[src/rtl/fir_mac_sequencer.sv]
// ============================================================================
// Module   : fir_mac_sequencer
// Function : Control sequencer for a time-multiplexed single-MAC FIR datapath.
// Revision : 1.0 - initial release
// ============================================================================
`default_nettype none

module fir_mac_sequencer #(
  parameter int TAPS   = 32,
  parameter int ADDR_W = 5,
  parameter int PIPE   = 1
) (
  input  logic              clk,
  input  logic              rst_n,
  input  logic              in_valid,
  output logic              in_ready,
  output logic              wr_en,
  output logic [ADDR_W-1:0] wr_addr,
  output logic [ADDR_W-1:0] rd_addr,
  output logic [ADDR_W-1:0] co_addr,
  output logic              acc_clr,
  output logic              add_en,
  output logic              out_valid,
  input  logic              out_ready,
  output logic              filled
);

  typedef enum logic [1:0] {
    S_IDLE  = 2'd0,
    S_MAC   = 2'd1,
    S_DRAIN = 2'd2,
    S_HOLD  = 2'd3
  } state_t;

  localparam logic [ADDR_W-1:0] c_LAST       = ADDR_W'(TAPS - 1);
  localparam int                c_DRAIN_INT  = (PIPE == 0) ? 0 : PIPE - 1;
  localparam logic [1:0]        c_DRAIN_LAST = 2'(c_DRAIN_INT);

  state_t            r_state;
  state_t            w_state_nxt;
  logic              r_in_ready;
  logic              r_out_valid;
  logic              r_filled;
  logic [ADDR_W-1:0] r_wr_addr;
  logic [ADDR_W-1:0] r_rd_addr;
  logic [ADDR_W-1:0] r_k;
  logic [1:0]        r_drain;

  logic              w_accept;
  logic              w_tap_last;
  logic [ADDR_W-1:0] w_wr_next;
  logic [ADDR_W-1:0] w_rd_next;

  assign w_accept   = in_valid & r_in_ready;
  assign w_tap_last = (r_k == c_LAST);
  // Explicit wrap at TAPS so non-power-of-two tap counts stay inside the ring.
  assign w_wr_next  = (r_wr_addr == c_LAST) ? '0 : r_wr_addr + 1'b1;
  assign w_rd_next  = (r_rd_addr == '0) ? c_LAST : r_rd_addr - 1'b1;

  always_ff @(posedge clk or negedge rst_n) begin
    if (!rst_n) begin
      r_state <= S_IDLE;
    end else begin
      r_state <= w_state_nxt;
    end
  end

  always_comb begin
    w_state_nxt = r_state;
    case (r_state)
      S_IDLE:  if (w_accept) w_state_nxt = S_MAC;
      S_MAC:   if (w_tap_last) w_state_nxt = (PIPE == 0) ? S_HOLD : S_DRAIN;
      S_DRAIN: if (r_drain == c_DRAIN_LAST) w_state_nxt = S_HOLD;
      S_HOLD:  if (out_ready) w_state_nxt = S_IDLE;
      default: w_state_nxt = S_IDLE;
    endcase
  end

  // Handshake flags follow the next state, so they are registered yet track it exactly.
  always_ff @(posedge clk or negedge rst_n) begin
    if (!rst_n) begin
      r_in_ready  <= 1'b0;
      r_out_valid <= 1'b0;
      r_filled    <= 1'b0;
      r_wr_addr   <= '0;
      r_rd_addr   <= '0;
      r_k         <= '0;
      r_drain     <= '0;
    end else begin
      r_in_ready  <= (w_state_nxt == S_IDLE);
      r_out_valid <= (w_state_nxt == S_HOLD);
      if (w_accept) begin
        r_wr_addr <= w_wr_next;
        r_rd_addr <= r_wr_addr;
        r_k       <= '0;
        if (r_wr_addr == c_LAST) r_filled <= 1'b1;
      end else if (r_state == S_MAC && !w_tap_last) begin
        r_k       <= r_k + 1'b1;
        r_rd_addr <= w_rd_next;
      end
      if (r_state == S_MAC) begin
        r_drain <= '0;
      end else if (r_state == S_DRAIN) begin
        r_drain <= r_drain + 1'b1;
      end
    end
  end

  assign in_ready  = r_in_ready;
  assign wr_en     = w_accept;
  assign wr_addr   = r_wr_addr;
  assign rd_addr   = r_rd_addr;
  assign co_addr   = r_k;
  assign add_en    = (r_state == S_MAC);
  assign acc_clr   = (r_state == S_MAC) && (r_k == '0);
  assign out_valid = r_out_valid;
  assign filled    = r_filled;

endmodule

`default_nettype wire

[config.mk]
export PLATFORM = ihp-sg13g2
export DESIGN_NAME = fir_mac_sequencer
export DESIGN_NICKNAME = d
export VERILOG_FILES = /design/src/rtl/fir_mac_sequencer.sv
export SDC_FILE = /design/constraint.sdc
export NUM_CORES = 1
export LEC_CHECK = 0
export BUFFER_PORTS_ARGS = -buffer_cell sg13g2_buf_2
export CORE_MARGIN = 22
export CORE_UTILIZATION = 39
export DETAILED_ROUTE_END_ITERATION = 8
export GPL_TIMING_DRIVEN = 0
export SLEW_MARGIN = 20
export SYNTH_ARGS = -nofsm -noshare
export SYNTH_HDL_FRONTEND = slang
export SYNTH_SLANG_ARGS = --single-unit
[constraint.sdc]
create_clock -name clk -period 0.95 [get_ports clk]
set_input_delay 0.2375 -clock clk [delete_from_list [all_inputs] [get_ports clk]]
set_output_delay 0.2375 -clock clk [all_outputs]
set_load 0.01 [all_outputs]
==> impl_metrics.toml, run 1 <==
[finish]
syn_to_final_growth_pct = 37.86
final_util_pct = 56.75
nNetsFinal = 181
drive_above_1_share_pct = 31.64
stdcell_count = 177
n_antenna_cell = 0

[floorplan]
core_area_mm2 = 0.004866
die_y_um = 115.7
dieArea_mm2 = 0.01338
start_util_pct = 41.16
floorplan.io_pins = 25
tap_cells = 0
rows = 18
die_w_um = 115.7

[pwr]
power_density_mw_per_mm2 = 1442
leakagePower_uw = 0.1501
power_switching_uw = 1167
internal_power_uw = 2816
power_frac_seq_pct = 50.3
swShare_pct = 29.30
vdd.ir_drop.worst_uv = 11210
pwr-share-comb_pct = 39.4
power_frac_clock_pct = 10.2

[worst_setup_path]
critPathArrivalTime_ps = 790
slowest_delay_ps = 210
cp_data_required_time_ps = 710
crit_family = "simple AND/OR/NAND/NOR gates"
path_buf_inv = 1
cp-start-kind = "register"
endpoint_kind = "output pin"
critPathKind = "register to output pin"
slowest_stage = "or4_1"
path_cells = "or4_1 > nor3_2 > buf_2"
worst-path-max-fanout = 2

[timing]
hold_viol_final = 0
max_freq_mhz = 977.6
slew_headroom_pct = 89.84
final.setup.worst_slack_ps = -72.93
drv_slew = 0
rsz0062_at_grt = "yes"
setup_viol = 8
clock_skew_ps = 4.087
worst_pin_slew_ps = 254.8
min_period_over_period_pct = 107.7
drv_fanout = 0
period_minus_slack_ps = 1023

[drt]
drtIter0Drc = 54
routed_via_density = 6.051
vias = 1071
drc = 0
wl_um = 4601
dr.pass1.iters = 4
ant_nets = 0
wl_per_cell_um = 25.99

[clock_tree]
clk_latency_ps = 190
root_buffer = "buf_4"
numCtsBuffers = 5
cts_tree = "done"
clock-sinks = 22
cts_hold_buffers = 0
clockBufferDepth = 2
cts.reportedPaths.clkPinSlew_ps = 50
cts_max_level = 2

[place]
dpl.cell_count = 143
dpl.hpwl_um = 3049
routabilityCongestion = 0.5078
dp_slack_ps = -376.0
port_buffers = 24

[yosys]
synthTopCellsByArea = "dfrbpq_1 (54%), xnor2_1 (4.3%), nand3_1 (3.6%)"
syn_area_per_cell_um2 = 18.05
yosysWarningCount = 1
yosys.area.top_type = "dfrbpq_1"
synth_cells = 111
synth_fp_nets = 115
synth.top_cell.area_share_pct = 53.81
synth.most_common_cell = "dfrbpq_1"
synth_cell_type_count = 30
ys_seq_area_share_pct = 53.81
synth_seq_cells = 22
synthTopCellsByCount = "dfrbpq_1 (22), nand2_1 (8), nand3_1 (8)"
synth_flop_cell = "dfrbpq_1"
netlist_area_mm2 = 0.002003

[outcome]
violations = "setup timing"
status = "finished with violations"

[global_routing]
grt_max_degree = 9
antenna_found_initial = 0
grt_util_all_layers_pct = 4.644
grt_pass1_wl_um = 6753
grt_pass1_vias = 1040
grt_overflow_total = 0

[job]
maxCapViolCount = 0

[worst_hold_path]
hold_class = "primary input to register"
-- cells in the final DEF, fill, tap and decap left out --
master and count:
buf_1 29, buf_2 25, dfrbpq_1 15, inv_1 8, nand2_1 8, nand3_1 8, buf_4 7, dfrbpq_2 7
o21ai_1 6, nor2_1 6, xnor2_1 6, a22oi_1 4, nand4_1 4, buf_16 3, nand2b_1 3, and2_1 3
a21oi_1 3, buf_8 3, or2_1 2, or4_1 2, nor2b_1 2, and3_1 2, a221oi_1 2, a21oi_2 2
xor2_1 2, nor2_2 2, nand3b_1 2, nand2b_2 1, inv_4 1, nand2_2 1, inv_8 1, and4_2 1
and2_2 1, mux4_1 1, nor3_2 1, and4_1 1, nor3_1 1, a21o_1 1
-- path summary, 6_finish.rpt --
path | start | endpoint | slack, ps | cells past startpoint
hold reg to reg | filled | filled | 300 | 1
setup reg to reg | co_addr[0] | co_addr[1] | -60 | 5
hold / removal | in_valid | co_addr[3] | 210 | 2
max in group asynchronous | rst_n | co_addr[2] | 180 | 3
min in group asynchronous | rst_n | r_state[1] | 450 | 2
setup / recovery | co_addr[0] | acc_clr | -70 | 3
-- timing repair --
item                                    4_1_cts  5_1_grt
pin swaps                                     9        9
resized for setup                            27        9
setup buffers                                19       13
gates cloned                                  0        0
endpoints found under the setup margin       19       15
-- power by group through the flow --
stage	sequential, uW	combinational, uW	clock, uW
after global routing	2040	1720	455
after global placement	2010	1050	0
after CTS	2000	1440	419
after floorplan	2040	603	0
final	2010	1570	408
after detailed placement	2050	1100	0
-- state kept, by name (all words and copies together) (netlist names) --
register   count
rd_addr        5
r_drain        2
wr_addr        5
in_ready       1
out_valid      1
r_state        2
co_addr        5
filled         1
-- area by class of cell --
class | instances | area [um^2]
Buffer | 2 | 52.62
Clock buffer | 5 | 72.58
Clock inverter | 2 | 10.89
Fill cell | 278 | 2105
Inverter | 8 | 61.69
Multi-Input combinational cell | 78 | 852.8
Sequential cell | 22 | 1090
Timing Repair Buffer | 60 | 620.5
-- routing by layer --
layer	global-route usage, %	vias to the layer above	wire (um)
Metal3	6.818	32	1905
Metal4	0	0	188
Metal2	12.50	491	2508
Metal5	0	-	0
Metal1	-	548	-
-- cells by family (layout without fill, tap and decap cells) --
family,after synthesis,count (layout),synth area share (%)
and+or+nand+nor,51,51,24.37
DFF,22,22,53.81
AOI/OAI and AO/OA,18,18,9.504
buffers and inverters,11,77,4.620
xor gates and xnor gates,8,8,5.798
muxes,1,1,1.902
-- metrics by stage --
step / area (um^2) / power, uW / TNS [ps] / hold WS (ps)
after floorplan: 2003 / 2643 / 0 / 291.1
after global placement: 2221 / 3069 / -1056 / 272.9
after detailed placement: 2279 / 3150 / -3791 / 285.0
after CTS: 2653 / 3863 / -323.4 / 204.0
after global routing: 2762 / 4206 / -918.6 / 221.0
final: 2762 / 3983 / -335.8 / 210.4
(Power assumes the default switching activity.)
==> run 2: changes to the inputs <==
--- a/config.mk
+++ b/config.mk
@@ -8,6 +8,9 @@
 export BUFFER_PORTS_ARGS = -buffer_cell sg13g2_buf_2
+export CELL_PAD_IN_SITES_DETAIL_PLACEMENT = 2
+export CELL_PAD_IN_SITES_GLOBAL_PLACEMENT = 2
 export CORE_MARGIN = 22
-export CORE_UTILIZATION = 39
+export CORE_UTILIZATION = 36
 export DETAILED_ROUTE_END_ITERATION = 8
 export GPL_TIMING_DRIVEN = 0
+export PLACE_DENSITY_LB_ADDON = 0.1
 export SLEW_MARGIN = 20
==> constraint.sdc (replaced) <==
create_clock -name clk -period 0.95 [get_ports clk]
set_input_delay 0.0475 -clock clk [delete_from_list [all_inputs] [get_ports clk]]
set_output_delay 0.0475 -clock clk [all_outputs]
set_load 0.01 [all_outputs]
==> run 2 against run 1 <==
The flow still finishes with violations (setup timing). Hold slack worse by 160 ps. Routed wire length increased by 11%. Utilization down 6.6 points. Final cell count rose by 3.4%. Sequential share of layout area grew 1.2 points. Largest cell class unchanged. Register-to-register slack improved by 30 ps. Critical path type is now register to register.
==> impl_metrics.toml, run 2 (synthesized netlist as in run 1, its figures left out) <==
[global_routing]
grtUsagemetal4_pct = 0
grt_pass1_wl_um = 7401
grt_util_all_layers_pct = 4.792
use_metal3_pct = 7.618
global_route.peak_usage_layer = "Metal2"
grt_overflow_total = 0
grt_max_degree = 9
antenna_found_initial = 0
grt_pass1_vias = 1127
metal2_usage_pct = 12.13

[worst_setup_path]
critPathArrivalTime_ps = 1020
cp-start-kind = "register"
worst-path-max-fanout = 7
path_cells = "buf_1 > and2_1 > and3_1 > nor2_1 > a221oi_1"
rrSetupSlack_ps = -30
critPathKind = "register to register"
reg2regPathDepth = 5
rr_startpoint = "co_addr[0]"
slowest_stage = "dfrbpq_2"
endpoint_kind = "register"
r2r-end = "co_addr[3]"
cp_data_required_time_ps = 990
slowest_delay_ps = 230

[finish]
final_cell_mix = "buf_1 (39), buf_2 (25), dfrbpq_1 (15)"
syn_to_final_growth_pct = 33.70
drive_above_1_share_pct = 26.78
final_common_cell = "buf_1"
n_antenna_cell = 0
finish.instance_area_mm2 = 0.002678
stdcell_count = 183
nNetsFinal = 187

[drt]
routed_via_density = 5.896
ant_nets = 0
vias = 1079
drtIter0Drc = 78
drc = 0
dr.pass1.iters = 4
wl_per_cell_um = 27.89
wl_um = 5103

[worst_hold_path]
worstHoldPathCells = 3
min-delay-start = "out_ready"
min_to = "in_ready"
hold_class = "primary input to register"

[floorplan]
dieArea_mm2 = 0.01406
die_w_um = 118.6
start_util_pct = 37.49
floorplan.io_pins = 25
core_area_mm2 = 0.005343
rows = 19
tap_cells = 0
die_y_um = 118.6

[place]
routabilityCongestion = 0.4917
placed_area_mm2 = 0.002286
port_buffers = 24
dpl.hpwl_um = 3346
dpl.cell_count = 144

[timing]
period_minus_slack_ps = 981.3
drv_slew = 0
slew_headroom_pct = 89.28
min_period_over_period_pct = 103.3
final.setup.worst_slack_ps = -31.33
clock_skew_ps = 6.381
rsz0062_at_grt = "yes"
worst_pin_slew_ps = 268.9
drv_fanout = 0
max_freq_mhz = 1019
hold_viol_final = 0
setup_viol = 2
whs_ps = 50.62

[clock_tree]
cts_tree = "done"
root_buffer = "buf_4"
cts_hold_buffers = 0
clockBufferDepth = 2
numCtsBuffers = 5
clock-sinks = 22
clk_latency_ps = 190
cts.reportedPaths.clkPinSlew_ps = 50
cts_max_level = 2

[pwr]
p_total_uw = 3930
leakagePower_uw = 0.1762
power_density_mw_per_mm2 = 1468
vdd.ir_drop.worst_uv = 12910

[outcome]
violations = "setup timing"
status = "finished with violations"

[job]
maxCapViolCount = 0
-- run 2: where the power goes --
group          internal, uW  switching (uW)  total, uW
Sequential             1780             256       2040
Clock                   201             221        422
Combinational           742             728       1470
-- run 2: stage by stage --
stage / setup slack (ps) / TNS, ps / utilization (%)
floorplan: 50.04 / 0 / -
global placement: -104.0 / -510.4 / 41.56
detailed placement: -311.2 / -3120 / 42.78
CTS: -55.93 / -319.3 / 47.10
global route: -72.36 / -422.9 / 50.12
finish: -31.33 / -47.33 / 50.12
-- run 2: how the worst max path moves through the flow --
stage / start / to / slack, ps / cells after the start
after CTS: r_state[1] / co_addr[0] / -60 / 7
final: co_addr[0] / co_addr[3] / -30 / 5
after global placement: in_ready / filled / -100 / 5
after floorplan: in_ready / filled / 50 / 5
after detailed placement: r_state[1] / rd_addr[4] / -310 / 8
after global routing: r_state[1] / rd_addr[2] / -70 / 6
-- run 2: critical path: cells and delay by family (launching register included) --
| family | cells | cell delay (ps) |
|---|---|---|
| buffers and inverters | 1 | 80 |
| and+or+nand+nor | 3 | 390 |
| AOI/OAI and AO/OA | 1 | 130 |
| DFF | 1 | 230 |
-- run 2: final cells by class --
type	instances	area (um^2)
sequential	22	1090
buffer	2	30.84
timing repair buffer	66	573.4
multi-input combinational	78	838.3
clock inverter	2	10.89
inverter	8	61.69
fill	353	2665
clock buffer	5	72.58
-- run 2: routing by layer --
layer   up-vias  wire length [um]
Metal5        -                 0
Metal2      507              2933
Metal4        0                46
Metal3       19              2123
Metal1      553                 -
-- run 2: what timing repair did --
action	CTS	global route
endpoints found under the setup margin	19	16
setup buffers	10	24
cloned	0	0
pin swaps	14	9
hold endpoints to repair	0	0
resized for setup	19	7
==> run 3: changes to the inputs <==
Settings changed: ABC_CLOCK_PERIOD_IN_PS set to 1000, SETUP_SLACK_MARGIN set to 0.02.
Clock period 0.95 ns to 1 ns, I/O delays scaled along.
==> run 3 against run 2 <==
The run now ends clean. Sequential power fell by 5%. Via count down 5.2%. Non-clock buffer count is 6 lower. Maximum frequency increased by 1.6%. Total power shrank 7.0%. Final area shrank 2.5%. Utilization decreased by 1.3 points. Largest cell class unchanged. Critical path type unchanged. Critical endpoint is now rd_addr[1]. Clock power decreased by 5.5%.
==> impl_metrics.toml, run 3 (synthesized netlist as in run 1, its figures left out) <==
[job]
maxCapViolCount = 0

[worst_setup_path]
rrSetupSlack_ps = 30
reg2regPathDepth = 6
critPathKind = "register to register"
critPathArrivalTime_ps = 1040
worst-path-max-fanout = 7
cp_data_required_time_ps = 1070
endpoint_kind = "register"
rr_startpoint = "r_state[1]"
r2r-end = "rd_addr[1]"
cp-start-kind = "register"

[pwr]
p_total_uw = 3655
leakagePower_uw = 0.1805
vdd.ir_drop.worst_uv = 11420
power_density_mw_per_mm2 = 1400

[global_routing]
antenna_found_initial = 0
grt_pass1_wl_um = 7416
grt_max_degree = 9
grt_util_all_layers_pct = 4.800
grt_pass1_vias = 1119
grt_overflow_total = 0

[finish]
n_antenna_cell = 0
syn_to_final_growth_pct = 30.34
drive_above_1_share_pct = 27.12
final_cell_mix = "buf_1 (32), buf_2 (27), dfrbpq_1 (16)"
fillCellCount = 351
nNetsFinal = 181
stdcell_count = 177
final_common_cell = "buf_1"
ff_latch_area_mm2 = 0.001089
finish.instance_area_mm2 = 0.002611
multi_input_area_um2 = 836.4

[place]
dpl.cell_count = 144
port_buffers = 24
dpl.hpwl_um = 3346
placed_area_mm2 = 0.002286
routabilityCongestion = 0.4917
dp_slack_ps = -261.2

[timing]
worst_pin_slew_ps = 265.2
min_period_over_period_pct = 96.57
clock_skew_ps = 4.934
slew_headroom_pct = 89.42
final.setup.worst_slack_ps = 34.30
hold_viol_final = 0
period_minus_slack_ps = 965.7
drv_slew = 0
rsz0062_at_grt = "yes"
setup_viol = 0
whs_ps = 32.35
drv_fanout = 0
max_freq_mhz = 1036

[floorplan]
start_util_pct = 37.49
die_w_um = 118.6
core_area_mm2 = 0.005343
tap_cells = 0
die_y_um = 118.6
rows = 19
floorplan.io_pins = 25
dieArea_mm2 = 0.01406

[clock_tree]
cts_tree = "done"
numCtsBuffers = 5
clk_latency_ps = 190
root_buffer = "buf_4"
cts_hold_buffers = 0
cts_max_level = 2
clockBufferDepth = 2
cts.reportedPaths.clkPinSlew_ps = 50
clock-sinks = 22

[drt]
wl_um = 4839
wl_per_cell_um = 27.34
routed_via_density = 5.780
drc = 0
dr.pass1.iters = 3
drtIter0Drc = 55
vias = 1023
ant_nets = 0

[outcome]
status = "complete, no violations"

[worst_hold_path]
min_to = "co_addr[3]"
worstHoldPathCells = 2
min-delay-start = "in_valid"
hold_class = "primary input to register"
==> run 3: cell types whose count changed in the layout (fill, tap and decap cells not counted), sizes merged <==
cell and change:
buf -6
==> run 3: repair_timing <==
item / in CTS / in global routing
pin swaps: 9 / 7
setup buffers: 9 / 19
setup endpoints to repair: 18 / 13
gates resized for setup: 19 / 3
==> run 3: critical path, stage by stage (launching register included) <==
cell and delay (ps):
dfrbpq_2 190, nand2b_2 130, buf_2 100, a21oi_2 140, buf_1 110, nand3b_1 70
nand4_1 100
==> run 3: area by class of cell <==
| class | count | share of cell area [%] |
|---|---|---|
| inverters | 8 | 2.085 |
| clock inverters | 2 | 0.4170 |
| repair buffers | 60 | 20.36 |
| clock buffers | 5 | 2.780 |
| multi-input cells | 78 | 32.04 |
| plain buffers | 2 | 0.6254 |
| flip-flops and latches | 22 | 41.70 |
==> run 3: where the power goes <==
group | internal (uW) | switching, uW | total [uW]
registers | 1690 | 243 | 1930
logic | 673 | 652 | 1320
clock network | 191 | 209 | 399
total | 2550 | 1100 | 3660
==> run 3: worst max path at each step <==
stage	depth (start not counted)	to	slack, ps	from
global route	6	rd_addr[1]	-20	r_state[1]
detailed placement	8	rd_addr[4]	-260	r_state[1]
floorplan	5	filled	100	in_ready
finish	6	rd_addr[1]	30	r_state[1]
global placement	5	filled	-50	in_ready
CTS	7	co_addr[0]	-7	r_state[1]
==> run 3: layer usage <==
metal   GRT usage [%]  vias to the layer above  routed length (um)
Metal5              0                        -                   0
Metal4              0                        0                  13
Metal3          7.618                        2                2041
Metal2          12.16                      479                2784
Metal1              -                      542                   -
==> run 3: per-stage QoR <==
step	setup TNS (ps)	util (%)
final	0	48.86
after global routing	-39.66	48.86
after CTS	-7.499	46.96
after detailed placement	-2275	42.78
after global placement	-138.8	41.56
after floorplan	0	-
